## config.mk

```make
export PLATFORM = asap7
export DESIGN_NAME = hazard_control_unit
export DESIGN_NICKNAME = d
export VERILOG_FILES = /design/src/rtl/hazard_control_unit.sv
export SDC_FILE = /design/constraint.sdc
export NUM_CORES = 1
export LEC_CHECK = 0
export BUFFER_PORTS_ARGS = -buffer_cell BUFx2_ASAP7_75t_R
export CAP_MARGIN = 20
export CORE_MARGIN = 1
export CORE_UTILIZATION = 60
export CORNER = BC
export CTS_CLUSTER_DIAMETER = 8
export DETAILED_ROUTE_END_ITERATION = 8
export GPL_ROUTABILITY_DRIVEN = 0
export GPL_TIMING_DRIVEN = 0
export PLACE_DENSITY = 0.87
export SYNTH_ARGS = -nofsm -noshare
export SYNTH_HDL_FRONTEND = slang
export SYNTH_SLANG_ARGS = --single-unit
```

## constraint.sdc

```tcl
# times in ps, capacitances in fF
create_clock -name clk -period 430 [get_ports clk]
set_input_delay 21.5 -clock clk [delete_from_list [all_inputs] [get_ports clk]]
set_output_delay 21.5 -clock clk [all_outputs]
set_load 1 [all_outputs]
```

## src/rtl/hazard_control_unit.sv

```systemverilog
// Pipeline hazard controller: load-use stalls and mispredict flushes for IF/ID and ID/EX,
// sequenced by a small FSM, plus saturating stall-cycle and mispredict counters.
module hazard_control_unit #(
   parameter int unsigned LOAD_USE_CYCLES = 1,
   parameter int unsigned FLUSH_CYCLES    = 1,
   parameter int unsigned CNT_WIDTH       = 32
) (
   input  logic                 clk,
   input  logic                 reset_n,
   input  logic [4:0]           id_rs1_addr_i,
   input  logic [4:0]           id_rs2_addr_i,
   input  logic                 id_rs1_used_i,
   input  logic                 id_rs2_used_i,
   input  logic [4:0]           ex_reg_wr_addr_i,
   input  logic                 ex_reg_wr_sig_i,
   input  logic                 ex_is_load_i,
   input  logic                 ex_br_sig_i,
   input  logic                 ex_br_taken_i,
   input  logic                 ex_br_pred_i,
   input  logic                 cnt_clr_i,
   output logic                 pc_stall_o,
   output logic                 if_id_stall_o,
   output logic                 if_id_flush_o,
   output logic                 id_ex_flush_o,
   output logic [1:0]           state_o,
   output logic [CNT_WIDTH-1:0] stall_cnt_o,
   output logic [CNT_WIDTH-1:0] flush_cnt_o
);

   localparam int unsigned MAX_CYC = (LOAD_USE_CYCLES > FLUSH_CYCLES) ? LOAD_USE_CYCLES
                                                                      : FLUSH_CYCLES;
   localparam int unsigned DW = $clog2(MAX_CYC + 1);

   typedef enum logic [1:0] {
      RUN     = 2'd0,
      LU_WAIT = 2'd1,
      FLUSH   = 2'd2
   } state_t;

   state_t        state_q, state_d;
   logic [DW-1:0] down_q, down_d;
   logic          mispredict, load_use;
   logic          stall_c, flush_c;

   assign mispredict = ex_br_sig_i & (ex_br_taken_i != ex_br_pred_i);
   assign load_use   = ex_is_load_i & ex_reg_wr_sig_i & (ex_reg_wr_addr_i != 5'd0) &
                       ((id_rs1_used_i & (id_rs1_addr_i == ex_reg_wr_addr_i)) |
                        (id_rs2_used_i & (id_rs2_addr_i == ex_reg_wr_addr_i)));

   // State and bubble/flush down-counter
   always_ff @(posedge clk or negedge reset_n) begin
      if (!reset_n) begin
         state_q <= RUN;
         down_q  <= '0;
      end else begin
         state_q <= state_d;
         down_q  <= down_d;
      end
   end

   // Next state; stall_c and flush_c are mutually exclusive by construction
   always_comb begin
      state_d = state_q;
      down_d  = down_q;
      stall_c = 1'b0;
      flush_c = 1'b0;
      case (state_q)
         RUN, LU_WAIT: begin
            if (mispredict) begin
               flush_c = 1'b1;
               down_d  = DW'(FLUSH_CYCLES - 1);
               state_d = (FLUSH_CYCLES > 1) ? FLUSH : RUN;
            end else if (state_q == LU_WAIT) begin
               stall_c = 1'b1;
               if (down_q == DW'(1)) state_d = RUN;
               else                  down_d  = down_q - DW'(1);
            end else if (load_use) begin
               stall_c = 1'b1;
               down_d  = DW'(LOAD_USE_CYCLES - 1);
               state_d = (LOAD_USE_CYCLES > 1) ? LU_WAIT : RUN;
            end
         end
         FLUSH: begin
            flush_c = 1'b1;
            if (mispredict)              down_d  = DW'(FLUSH_CYCLES - 1);
            else if (down_q == DW'(1))   state_d = RUN;
            else                         down_d  = down_q - DW'(1);
         end
         default: state_d = RUN;
      endcase
   end

   // Control outputs are held low for the whole reset assertion
   assign pc_stall_o    = stall_c & reset_n;
   assign if_id_stall_o = stall_c & reset_n;
   assign if_id_flush_o = flush_c & reset_n;
   assign id_ex_flush_o = (stall_c | flush_c) & reset_n;
   assign state_o       = 2'(state_q);

   // Saturating performance counters; clear wins over increment
   always_ff @(posedge clk or negedge reset_n) begin
      if (!reset_n) begin
         stall_cnt_o <= '0;
         flush_cnt_o <= '0;
      end else if (cnt_clr_i) begin
         stall_cnt_o <= '0;
         flush_cnt_o <= '0;
      end else begin
         if (pc_stall_o && (stall_cnt_o != '1)) stall_cnt_o <= stall_cnt_o + CNT_WIDTH'(1);
         if (mispredict && (flush_cnt_o != '1)) flush_cnt_o <= flush_cnt_o + CNT_WIDTH'(1);
      end
   end

endmodule

```

==> impl.org, run 1 <==
** Power and ir drop
- Summing internal, switching and leakage power gives 340 µW.
- For this design the static power due to leakage is 34.6 nW.
- Power per Cell Area :: 4790 nW/µm²
- Maximum vdd ir drop :: 2.30 mV

** Synth
- Fraction of synthesis flops using an asynchronous set or reset pin :: 100%
- Count of state elements after synthesis :: 67
- For this run, the number of Yosys warnings is 1.
- Share of the yosys chip area belonging to registers :: 44.3%
- Among all flip-flop cells after synthesis, the most frequent one is DFFASRHQNx1.
- The average instance in the mapped netlist occupies 0.138 µm².
- Post-synthesis instance total :: 416
- Cell variety after synth :: 35
- In this run the cell area of the synthesized design comes to 57.4 µm².

** Timing
- Max transition margin :: 26.3%
- Shortest period the worst path allows :: 312 ps
- Setup violations remaining at the end of the flow were counted as 0.
- Hold Slack :: 3.51 ps
- Pins Over Slew Limit :: 0
- Fmax :: 3200 MHz
- On the final layout, the worst clock skew is 5.36 ps.
- Worst-Margin Slew :: 236 ps
- Number of endpoints with negative hold slack in the final report :: 0
- For the final routed database, the setup TNS stands at 0 ps.
- The final critical path takes up 72.6% of the cycle.
- RSZ-0062 raised after global routing :: false

** Critical path
- Setup slack on the worst reg-to-reg path comes out at 118 ps.
- Critical Path Start Type :: register
- Largest fanout on the critical path :: 10
- Worst reg2reg path depth :: 8
- For the worst setup path, the data required time is 464 ps.
- Path type of the worst setup path :: reg -> reg
- Startpoint of the worst-slack reg-to-reg timing path :: stall_cnt_o[0]$_DFFE_PN0P_
- Endpoint type of the worst setup path :: register
- For the worst setup path, the data arrival time is 346 ps.
- Reg2reg end :: stall_cnt_o[22]$_DFFE_PN0P_

** Die
- Once the floorplan was initialized, standard cells occupied 62.5% of the core.
- The region available for standard cell placement spans 91.9 µm².
- I/O pin count :: 95
- Die H :: 11.8 µm
- Total number of placement rows :: 35
- Die boundary width :: 11.8 µm
- The die covers 139 µm².

** Final layout
- Leaving out fill and tap cells, the most frequent cell in the layout is BUFx2.
- FF/Latch Area :: 25.4 µm²
- The layout has 451 filler cells.
- The library cells used most frequently in the layout, excluding fill and tap cells, are 118 x BUFx2, 72 x INVx1, 67 x DFFASRHQNx1, 67 x TIEHIx1, 32 x AND3x1.
- Final net count :: 613
- The post-route netlist has 32.9% of its cells at a drive strength greater than 1.
- Area of combinational cells with multiple inputs :: 27.3 µm²
- Area overhead of the layout relative to synthesis :: 23.6%
- Final antenna diode count :: 0
- Final Cell Area :: 70.9 µm²

** Drt
- Routed length on M2 :: 404 µm
- Number of remaining DRC errors :: 0
- After the first detailed-routing iteration, the DRC count stood at 140.
- Routed length on M3 :: 601 µm
- Dividing the detail-routed wire length by the instance count gives 1.83 µm.
- The detail route stage leaves a number of antenna-violating nets equal to 0.
- Using the TritonRoute via totals, the vias-per-cell ratio works out to 6.81.
- Final wirelength :: 1210 µm
- Count of vias placed by the detailed router :: 4512
- M4 layer wire length in the routed design :: 164 µm
- Before antenna repair, the detailed router went through 4 iterations.

** Clock tree
- The cell sitting at the root of the clock tree is a BUFx2.
- In this run, CTS created clock tree buffers numbering 9.
- In this run the deepest clock path goes through 2 buffers.
- CTS Sinks :: 67
- After clock tree synthesis, the clock-pin slew on the worst setup and hold paths is 28 ps.
- Total setup buffers inserted after CTS :: 0
- Worst-Skew Late Latency :: 48 ps
- TritonCTS built the clock tree.
- Count of H-tree levels built during CTS :: 3

** Place
- In this run the cell area measured after placement is 69.2 µm².
- Placed wire-length estimate :: 929 µm
- During placement, the flow inserted port buffers numbering 94.

** Hold path
- The startpoint identified for the worst hold timing path is cnt_clr_i.
- Worst Hold Endpoint :: stall_cnt_o[29]$_DFFE_PN0P_
- Hold path cells :: 4
- The tightest min-delay check is of the in -> reg type.

** GRT
- Total Routing Usage GR :: 10.9%
- The first global-routing pass estimated 1970 µm of wire.
- The via count of the first global-routing pass is 4081.
- Entering global routing, the biggest net connects 70 pins.
- After global routing the overflow that remains totals 0.

** Status
- Outcome :: completed

** Flow run
- Max-capacitance violation count :: 0
[what timing repair did]
| item | 4_1_cts | 5_1_grt |
|---|---|---|
| resized for setup | 0 | 0 |
| hold buffers | 1 | 0 |
| hold endpoints to repair | 2 | 0 |
[how the worst max path moves through the flow]
stage	start	depth (start not counted)	end
final	stall_cnt_o[0]$_DFFE_PN0P_	8	stall_cnt_o[22]$_DFFE_PN0P_
after global placement	stall_cnt_o[0]$_DFFE_PN0P_	8	stall_cnt_o[22]$_DFFE_PN0P_
after CTS	stall_cnt_o[0]$_DFFE_PN0P_	8	stall_cnt_o[22]$_DFFE_PN0P_
after floorplan	stall_cnt_o[0]$_DFFE_PN0P_	8	stall_cnt_o[22]$_DFFE_PN0P_
after global routing	stall_cnt_o[0]$_DFFE_PN0P_	8	stall_cnt_o[22]$_DFFE_PN0P_
after detailed placement	stall_cnt_o[0]$_DFFE_PN0P_	8	stall_cnt_o[22]$_DFFE_PN0P_
[layer usage]
metal	share of wire (%)	GRT usage, %	vias to the layer above
M3	50	21.8	340
M2	33	24.4	2412
M6	0	0	0
M7	0	0	-
M1	-	-	1702
M5	3.5	3.21	0
M4	14	4.41	58
[state kept, by name, summed over array words and instances (netlist names)]
| register | flops |
|---|---|
| state_o | 2 |
| down_q | 1 |
| stall_cnt_o | 32 |
| flush_cnt_o | 32 |
[through the flow]
step | utilization [%] | setup WS [ps] | cells
final | 77.2 | 118 | 663
after detailed placement | 75.3 | 125 | 646
after global routing | 77.2 | 113 | 663
after global placement | 75.3 | 128 | 646
after CTS | 77.2 | 121 | 663
after floorplan | - | 144 | 482
[final cells by class]
class | count | area share, %
Timing Repair Buffer | 95 | 9.76
Tap cell | 70 | 2.88
Clock inverter | 4 | 0.493
Multi-Input combinational cell | 258 | 38.5
Tie cell | 67 | 4.13
Clock buffer | 12 | 1.91
Buffer | 18 | 2.06
Sequential cell | 67 | 35.8
Inverter | 72 | 4.44
[synthesized netlist by cell type, types with 2 or more instances]
cell,number,share of area (%)
AND2x2,8,1.2
AND3x1,32,4.9
AND4x1,2,0.36
AO21x1,14,2.1
AOI211x1,4,1.2
AOI21x1,14,2.8
BUFx2,14,1.8
BUFx3,2,0.30
DFFASRHQNx1,67,44
INVx1,72,5.5
NAND2x1,22,3.4
NOR2x1,8,1.2
NOR3x1,2,0.56
OA211x2,18,3.7
OA21x2,6,1.1
OAI21x1,25,5.1
OR2x2,12,1.8
OR3x1,28,4.3
OR4x1,29,5.2
OR5x1,9,1.8
XNOR2x2,14,3.9
[worst max-delay path, stage by stage (launching register included)]
cell and delay (ps):
DFFASRHQNx1 59, OR4x2 45, OR3x2 36, OR5x2 49
NOR3x2 15, BUFx6f 19, AOI211x1 24, XNOR2x2 33
AND2x4 14
[logic make-up (layout without fill, tap and decap cells)]
family / after synthesis / after routing / synth area share (%)
other: 1 / 67 / 0.0762
xor gates and xnor gates: 16 / 16 / 4.50
buffers and inverters: 90 / 201 / 8.03
AOI/OAI and AO/OA: 84 / 84 / 16.8
and+or+nand+nor: 158 / 158 / 26.3
DFF: 67 / 67 / 44.3
[power breakdown]
group          switching, mW  total, mW  internal [mW]
registers           0.000721      0.127          0.126
clock network         0.0918      0.173         0.0813
logic                 0.0249     0.0397         0.0148
Note: power is estimated with default switching activity, not from simulation.
==> run 2: changes to the inputs <==
Settings changed: CORE_UTILIZATION 60 to 56, PLACE_DENSITY 0.87 to 0.82.
Clock period 430 ps to 300 ps, I/O delays scaled along.
==> impl.org, run 2 (same netlist as run 1, synthesis figures left out) <==
** Status
- Outcome :: completed

** Critical path
- The maximum single-stage delay on the critical path is 50 ps (-9 ps).
- STA classifies the critical path endpoint as a register.
- The maximum fanout along the worst path came to 10 (unchanged).
- Worst Path Buf+Inv :: 2 (+1)
- CP dominant cell by count :: BUFx6f
- Worst EP arrival :: 327 ps (-19 ps)
- Walking the worst path, the cells encountered are OR4x2 > OR3x2 > OR5x2 > NOR3x2 > BUFx6f > AOI211x1 > BUFx6f > AOI21x1 > OA21x2.
- Critical Path Start Type :: register
- Cell class contributing the biggest share of worst-path delay :: simple AND/OR/NAND/NOR gates
- The data required time of the critical path came to 333 ps (-131 ps).
- The slowest stage of the critical path belongs to the cell DFFASRHQNx1.
- Path type of the worst setup path :: reg -> reg

** Drt
- Routed length on M3 :: 627 µm (+4.3%)
- Count of vias placed by the detailed router :: 4581 (+1.5%)
- Routed length on M2 :: 406 µm (+0.50%)
- The number of violations reported at the end of detailed-routing iteration 0 is 64 (-54%).
- The number of routed nets with antenna violations came to 0 (unchanged).
- Detailed-routing iteration count for the pre-antenna-repair pass :: 4 (unchanged)
- The post-detailed-route via-to-cell ratio was 6.78 (-0.42%).
- Final wirelength :: 1210 µm (about the same)
- The final routed wire length divided by cell count is 1.79 µm (-2.0%).
- M4 layer wire length in the routed design :: 135 µm (-18%)
- Routed signal wires occupy layers up through M5.
- Number of remaining DRC errors :: 0 (unchanged)

** Clock tree
- The sink count of the clock tree is 67 (unchanged).
- The clock-pin slew on the worst setup and hold paths is 25 ps (-3 ps).
- TritonCTS clock tree :: done
- The maximum buffer depth of the clock tree came to 2 (unchanged).
- Worst-Skew Late Latency :: 47 ps (about the same)
- The number of H-tree levels was 3 (unchanged).
- The number of buffers created by CTS came to 9 (unchanged).
- Root Buffer Master :: BUFx2

** Final layout
- Final net count :: 624 (+1.8%)
- The antenna diode instance count is 0 (unchanged).
- Area overhead of the layout relative to synthesis :: 25.1%
- In the layout the commonest cells are 120 x BUFx2, 72 x INVx1, 67 x DFFASRHQNx1, 67 x TIEHIx1, 32 x AND3x1.
- Fraction of layout instances using a drive strength above 1 :: 33.9% (+1.0 points)
- Leaving out fill and tap cells, the most frequent cell in the layout is BUFx2.
- The post-route core utilization is 71.6% (-5.7 points).
- The post-layout instance count excluding filler cells was 676 (+2.0%).

** Timing
- Clock skew after layout :: 4.24 ps (-1.11 ps)
- Number of endpoints with negative hold slack in the final report :: 0 (unchanged)
- The total negative slack for setup checks was 0 ps (unchanged).
- The count of endpoints failing setup in the final report came to 0 (unchanged).
- The max-slew violation total from the final report is 0 (unchanged).
- The maximum achievable frequency was 3400 MHz (+6.0%).
- Worst-Margin Slew :: 270 ps (+33.8 ps)
- The worst slew margin relative to its limit is 15.7% (-11 points).
- Crit share post-route :: 98.2% (+26 points)
- Shortest period the worst path allows :: 295 ps (-17.7 ps)

** Place
- The number of instances in the placed design came to 650 (+0.62%).
- The number of port buffers came to 94 (unchanged).
- Placed wire-length estimate :: 900 µm (-3.1%)

** Flow run
- Max-capacitance violation count :: 0 (unchanged)

** GRT
- Total Routing Usage GR :: 10.2% (-0.73 points)
- The overall overflow remaining after global route is 0 (unchanged).
- Wire length of the first global-routing pass :: 1990 µm (+0.66%)
- Maximum number of pins on one net before global-route repair :: 70 (unchanged)
- Vias in the first global route :: 4350 (+6.6%)

** Die
- The core region area came to 100 µm² (+9.2%).
- The number of I/O pins was 95 (unchanged).
- Initial standard-cell utilization of the core :: 57.2% (-5.3 points)
- The floorplan die area came to 147 µm² (+5.9%).
- Die H :: 12.1 µm (+2.9%)
- Die boundary width :: 12.1 µm (+2.9%)
- The number of cell rows was 37 (+5.7%).

** Power and ir drop
- The highest ir drop seen on vdd came to 3.30 mV (+43%).
- Power per Cell Area :: 6410 nW/µm² (+34%)
- Total leakage power :: 35.9 nW (+3.9%)

** Hold path
- Type of the tightest min-delay check :: in -> async
run 2: changes by cell type in the layout (fill, tap and decap cells not counted):
cell,previous run,this run
INVx5,1,0
BUFx12,3,2
BUFx2,118,120
BUFx8,0,1
INVx4,2,0
BUFx6f,1,2
BUFx3,2,11
run 2: worst paths after layout:
check,start,endpoint,slack [ps],cells after the start
max in group asynchronous,reset_n,flush_cnt_o[9]$_DFFE_PN0P_,227,1
min reg2reg,flush_cnt_o[31]$_DFFE_PN0P_,flush_cnt_o[31]$_DFFE_PN0P_,45,1
max reg2reg,stall_cnt_o[2]$_DFFE_PN0P_,stall_cnt_o[24]$_DFFE_PN0P_,5,9
min in group clk,cnt_clr_i,stall_cnt_o[29]$_DFFE_PN0P_,10,5
min,reset_n,stall_cnt_o[5]$_DFFE_PN0P_,0.6,1
max,stall_cnt_o[2]$_DFFE_PN0P_,stall_cnt_o[24]$_DFFE_PN0P_,5,9
run 2: through the flow:
stage / hold WS (ps) / setup slack (ps) / area, µm² / power [mW]
after detailed placement: 36.9 / -2.22 / 69.3 / 0.245
final: 0.613 / 5.46 / 71.8 / 0.461
after CTS: 0.476 / 3.90 / 71.1 / 0.462
after floorplan: -1.90 / 14.1 / 60.3 / 0.224
after global routing: 7.42 / -1.54 / 71.8 / 0.477
after global placement: 36.7 / -0.847 / 69.3 / 0.244
run 2: report_power, final:
group          internal [mW]  switching (mW)
logic                 0.0218          0.0360
clock network          0.105           0.115
registers              0.181         0.00103
total                  0.308           0.152
run 2: cell type report:
cell class | count | area [µm²]
Fill cell | 573 | 28.5
Multi-Input combinational cell | 258 | 27.3
Sequential cell | 67 | 25.4
Timing Repair Buffer | 106 | 7.92
Inverter | 72 | 3.15
Tie cell | 67 | 2.93
Tap cell | 74 | 2.16
Buffer | 18 | 1.47
Clock buffer | 13 | 1.37
Clock inverter | 1 | 0.0729
run 2: layer usage:
layer,global-route usage (%),up-vias
M7,0,-
M6,0,0
M5,3.00,0
M4,3.65,59
M3,21.4,340
M2,21.9,2460
M1,-,1722
run 2: repair_timing:
item,in CTS,in global routing
setup buffers,2,7
hold buffers,2,1
pin swaps,1,4
endpoints found under the hold margin,2,1
endpoints found under the setup margin,2,8
resized for setup,0,1
==> run 3: changes to the inputs <==
Settings changed: ABC_AREA set to 1, CORE_UTILIZATION 56 to 59, PLACE_DENSITY 0.82 to 0.83.
==> impl.org, run 3 <==
** Final layout
- Final net count :: 859 (+38%)
- The filler cell count in the final layout was 771 (+35%).
- Leaving out fill and tap cells, the most frequent cell in the layout is NAND2x1.
- Final Cell Area :: 99.5 µm² (+39%)
- The area growth from synthesis to layout is 17.8%.
- Final core area utilization :: 70.2% (-1.4 points)
- The layout cell share with drive strength beyond 1 is 27.1% (-6.8 points).
- Most frequent cells in the layout :: 115 x NAND2x1, 111 x BUFx2, 92 x INVx1
- Final antenna diode count :: 0 (unchanged)

** Place
- The worst setup slack after placement came to 18.7 ps (+20.9 ps).
- Port Buffer Count :: 92 (-2.1%)
- Area of placed instances :: 96.6 µm² (+39%)
- The HPWL reported at the end of detailed placement was 1300 µm (+44%).

** Synth
- Dominant combinational cell family by area after synthesis :: simple AND/OR/NAND/NOR gates
- Library cell occupying the most area in the post-synthesis netlist :: DFFASRHQNx1
- Count of state elements after synthesis :: 67 (unchanged)
- Area share of the largest cell type after synthesis :: 30.1% (-14 points)
- Cell types with the highest counts after synthesis :: 115 x NAND2x1, 92 x INVx1, 84 x NOR2x1
- The post-synthesis average cell area was 0.128 µm² (-7.1%).
- The warning count from the yosys run was 1 (unchanged).
- Adder-cell share of the synthesized area :: 0% (unchanged)
- The post-synthesis simple-gate area fraction was 39.7% (+13 points).
- For this run, the leading register cell type out of synthesis is DFFASRHQNx1.
- Compound-gate portion of the synthesized area :: 16.2% (-0.63 points)
- Cell variety after synth :: 33 (-5.7%)
- Most frequent cell after synthesis :: NAND2x1
- The xor/xnor cell area share of the yosys netlist was 5.90% (+1.4 points).
- The count of mapped cells out of synthesis was 659 (+58%).
- The fraction of registers with async set/reset is 100% (unchanged).
- Biggest area contributors in the synthesized netlist :: DFFASRHQNx1 30%, NAND2x1 12%, NOR2x1 8.7%
- The area of the mapped netlist was 84.5 µm² (+47%).
- The share of the yosys chip area belonging to registers came to 30.1% (-14 points).

** Drt
- Routed length on M3 :: 902 µm (+44%)
- Final wirelength :: 1650 µm (+36%)
- Routed len/inst :: 1.78 µm (-0.82%)
- The number of routed nets with antenna violations is 0 (unchanged).
- Number of DRC markers after the initial detailed-route iteration :: 77 (+20%)
- The number of vias in the routed layout came to 6022 (+31%).
- The length of routed wiring on M2 came to 537 µm (+32%).
- The post-detailed-route via-to-cell ratio was 6.50 (-4.0%).
- Number of remaining DRC errors :: 0 (unchanged)
- The first-pass detailed-route iteration total was 4 (unchanged).
- The M4 wire length was 144 µm (+6.7%).

** Timing
- Final setup violation count :: 0 (unchanged)
- The maximum achievable frequency was 3660 MHz (+7.8%).
- RSZ-0062 raised after global routing :: false
- The transition time at the pin with the least slew margin came to 72.6 ps (-197 ps).
- Number of endpoints with negative hold slack in the final report :: 0 (unchanged)
- The setup clock skew after layout is 3.04 ps (-1.20 ps).
- Pins Over Slew Limit :: 0 (unchanged)
- The post-layout worst setup margin came to 26.8 ps (+21.4 ps).
- Shortest period the worst path allows :: 273 ps (-21.4 ps)
- Max transition margin :: 77.3% (+62 points)
- Crit share post-route :: 91.1% (-7.1 points)
- The total negative slack for setup checks came to 0 ps (unchanged).
- The final worst hold slack came to 4.05 ps (+3.44 ps).

** Critical path
- The setup path with the least slack is of type reg -> reg.
- Largest fanout on the critical path :: 10 (unchanged)
- The arrival time of the worst setup path came to 307 ps (-20 ps).
- Slowest cell on the critical path :: DFFASRHQNx1
- The worst setup path is captured at a register.
- The count of cells along the worst register-to-register path came to 9 (unchanged).
- In this run the critical register-to-register path is launched from stall_cnt_o[4]$_DFFE_PN0P_.
- Tracing the worst setup path back leads to its startpoint at stall_cnt_o[4]$_DFFE_PN0P_.
- The maximum single-stage delay on the critical path came to 54 ps (+4 ps).
- The number of stages on the worst setup path came to 9 (unchanged).
- The slack of the worst reg-to-reg path was 27 ps (+21 ps).
- Cell breakdown of the critical path :: NOR2x1 > NAND2x1 > NOR3x2 > NAND3x2 > NOR3x2 > OAI21x1 > BUFx12f > NAND2x2 > NAND2x2
- The cell family contributing the most delay on the critical path is simple AND/OR/NAND/NOR gates.
- Crit path to :: stall_cnt_o[21]$_DFFE_PN0P_
- In this run the critical register-to-register path is captured at stall_cnt_o[21]$_DFFE_PN0P_.
- Critical Path Start Type :: register
- Data required time of the worst path :: 334 ps (+2 ps)
- Worst Path Buf+Inv :: 1 (-1)

** Power and ir drop
- Power per Cell Area :: 6050 nW/µm² (-5.7%)
- The highest ir drop seen on vdd is 2.47 mV (-25%).
- The static leakage power was 52.4 nW (+46%).

** Die
- Initial standard-cell utilization of the core :: 59.6% (+2.4 points)
- Area enclosed by the die boundary :: 195 µm² (+33%)
- The number of I/O pins is 95 (unchanged).
- The number of cell rows came to 44 (+19%).
- The width of the die is 14.0 µm (+15%).
- Core region area :: 142 µm² (+41%)
- Die H :: 14.0 µm (+15%)

** GRT
- Total Routing Usage GR :: 10.8% (+0.58 points)
- The wire length of the first global-routing pass was 2720 µm (+37%).
- Maximum number of pins on one net before global-route repair :: 70 (unchanged)
- The overall overflow remaining after global route came to 0 (unchanged).
- The via count of the first global-routing pass was 5945 (+37%).

** Clock tree
- CTS Buf Count :: 9 (unchanged)
- Worst-Skew Late Latency :: 47 ps (about the same)
- Bufs on Longest Clock Path :: 2 (unchanged)
- TritonCTS built the clock tree.
- Root Buffer Master :: BUFx4
- The sink count of the clock tree came to 67 (unchanged).
- Register clock-pin slew on the reported worst setup and hold paths :: 15 ps (-10 ps)
- Post-cts sizing count :: 0 (unchanged)
- The number of H-tree levels is 3 (unchanged).
- The post-CTS repair timing setup buffer count was 0 (-2).

** Status
- The run finished with clean final reports.

** Flow run
- The count of maximum capacitance violations came to 0 (unchanged).

** Hold path
- Type of the tightest min-delay check :: in -> reg
-- run 3: area by class of cell --
cell class                      count  area [µm²]  area share [%]
Multi-Input combinational cell    467        52.2            52.5
Sequential cell                    67        25.4            25.5
Timing Repair Buffer               98        7.64            7.68
Inverter                           98        4.39            4.41
Tie cell                           67        2.93            2.95
Tap cell                           88        2.57            2.58
Buffer                             26        2.43            2.45
Clock buffer                       15        1.94            1.95
-- run 3: what timing repair did --
item	in CTS	in global routing
endpoints found under the setup margin	0	0
hold endpoints to repair	0	20
hold buffers	0	4
-- run 3: through the flow --
stage | power [mW] | instances
CTS | 0.599 | 920
finish | 0.602 | 926
detailed placement | 0.321 | 905
global route | 0.620 | 926
floorplan | 0.290 | 725
global placement | 0.319 | 905
-- run 3: power by group --
| group | switching, mW | internal (mW) |
|---|---|---|
| Clock | 0.120 | 0.162 |
| Combinational | 0.0794 | 0.0440 |
| Sequential | 0.00744 | 0.190 |
| Total | 0.206 | 0.395 |
-- run 3: worst min-delay path by stage --
stage	cells after the start	slack, ps	endpoint	from
3_5_place_dp	1	40	down_q$_DFFE_PN0P_	down_q$_DFFE_PN0P_
3_3_place_gp	1	40	down_q$_DFFE_PN0P_	down_q$_DFFE_PN0P_
4_1_cts	4	3	state_o[0]$_DFFE_PN0P_	ex_br_sig_i
5_1_grt	4	3	state_o[0]$_DFFE_PN0P_	ex_br_sig_i
2_1_floorplan	0	-2	down_q$_DFFE_PN0P_	reset_n
6_report	4	4	state_o[0]$_DFFE_PN0P_	ex_br_sig_i
-- run 3: layer usage --
metal | global-route usage (%) | up-vias | part of all wire (%)
M3 | 24.0 | 307 | 55
M6 | 0 | 0 | 0
M7 | 0 | - | 0
M2 | 21.2 | 3301 | 33
M4 | 3.27 | 74 | 8.7
M1 | - | 2340 | -
M5 | 3.73 | 0 | 3.9
-- run 3: kinds of logic after synthesis --
logic type / Yosys count
simple gates: 316
buf+inv: 124
compound gates: 120
flops: 67
xor+xnor: 31
other cells: 1
-- run 3: worst min-delay path, delay by kind of cell --
kind / cells / cell delay (ps)
simple gates: 2 / 28
buf+inv: 2 / 20
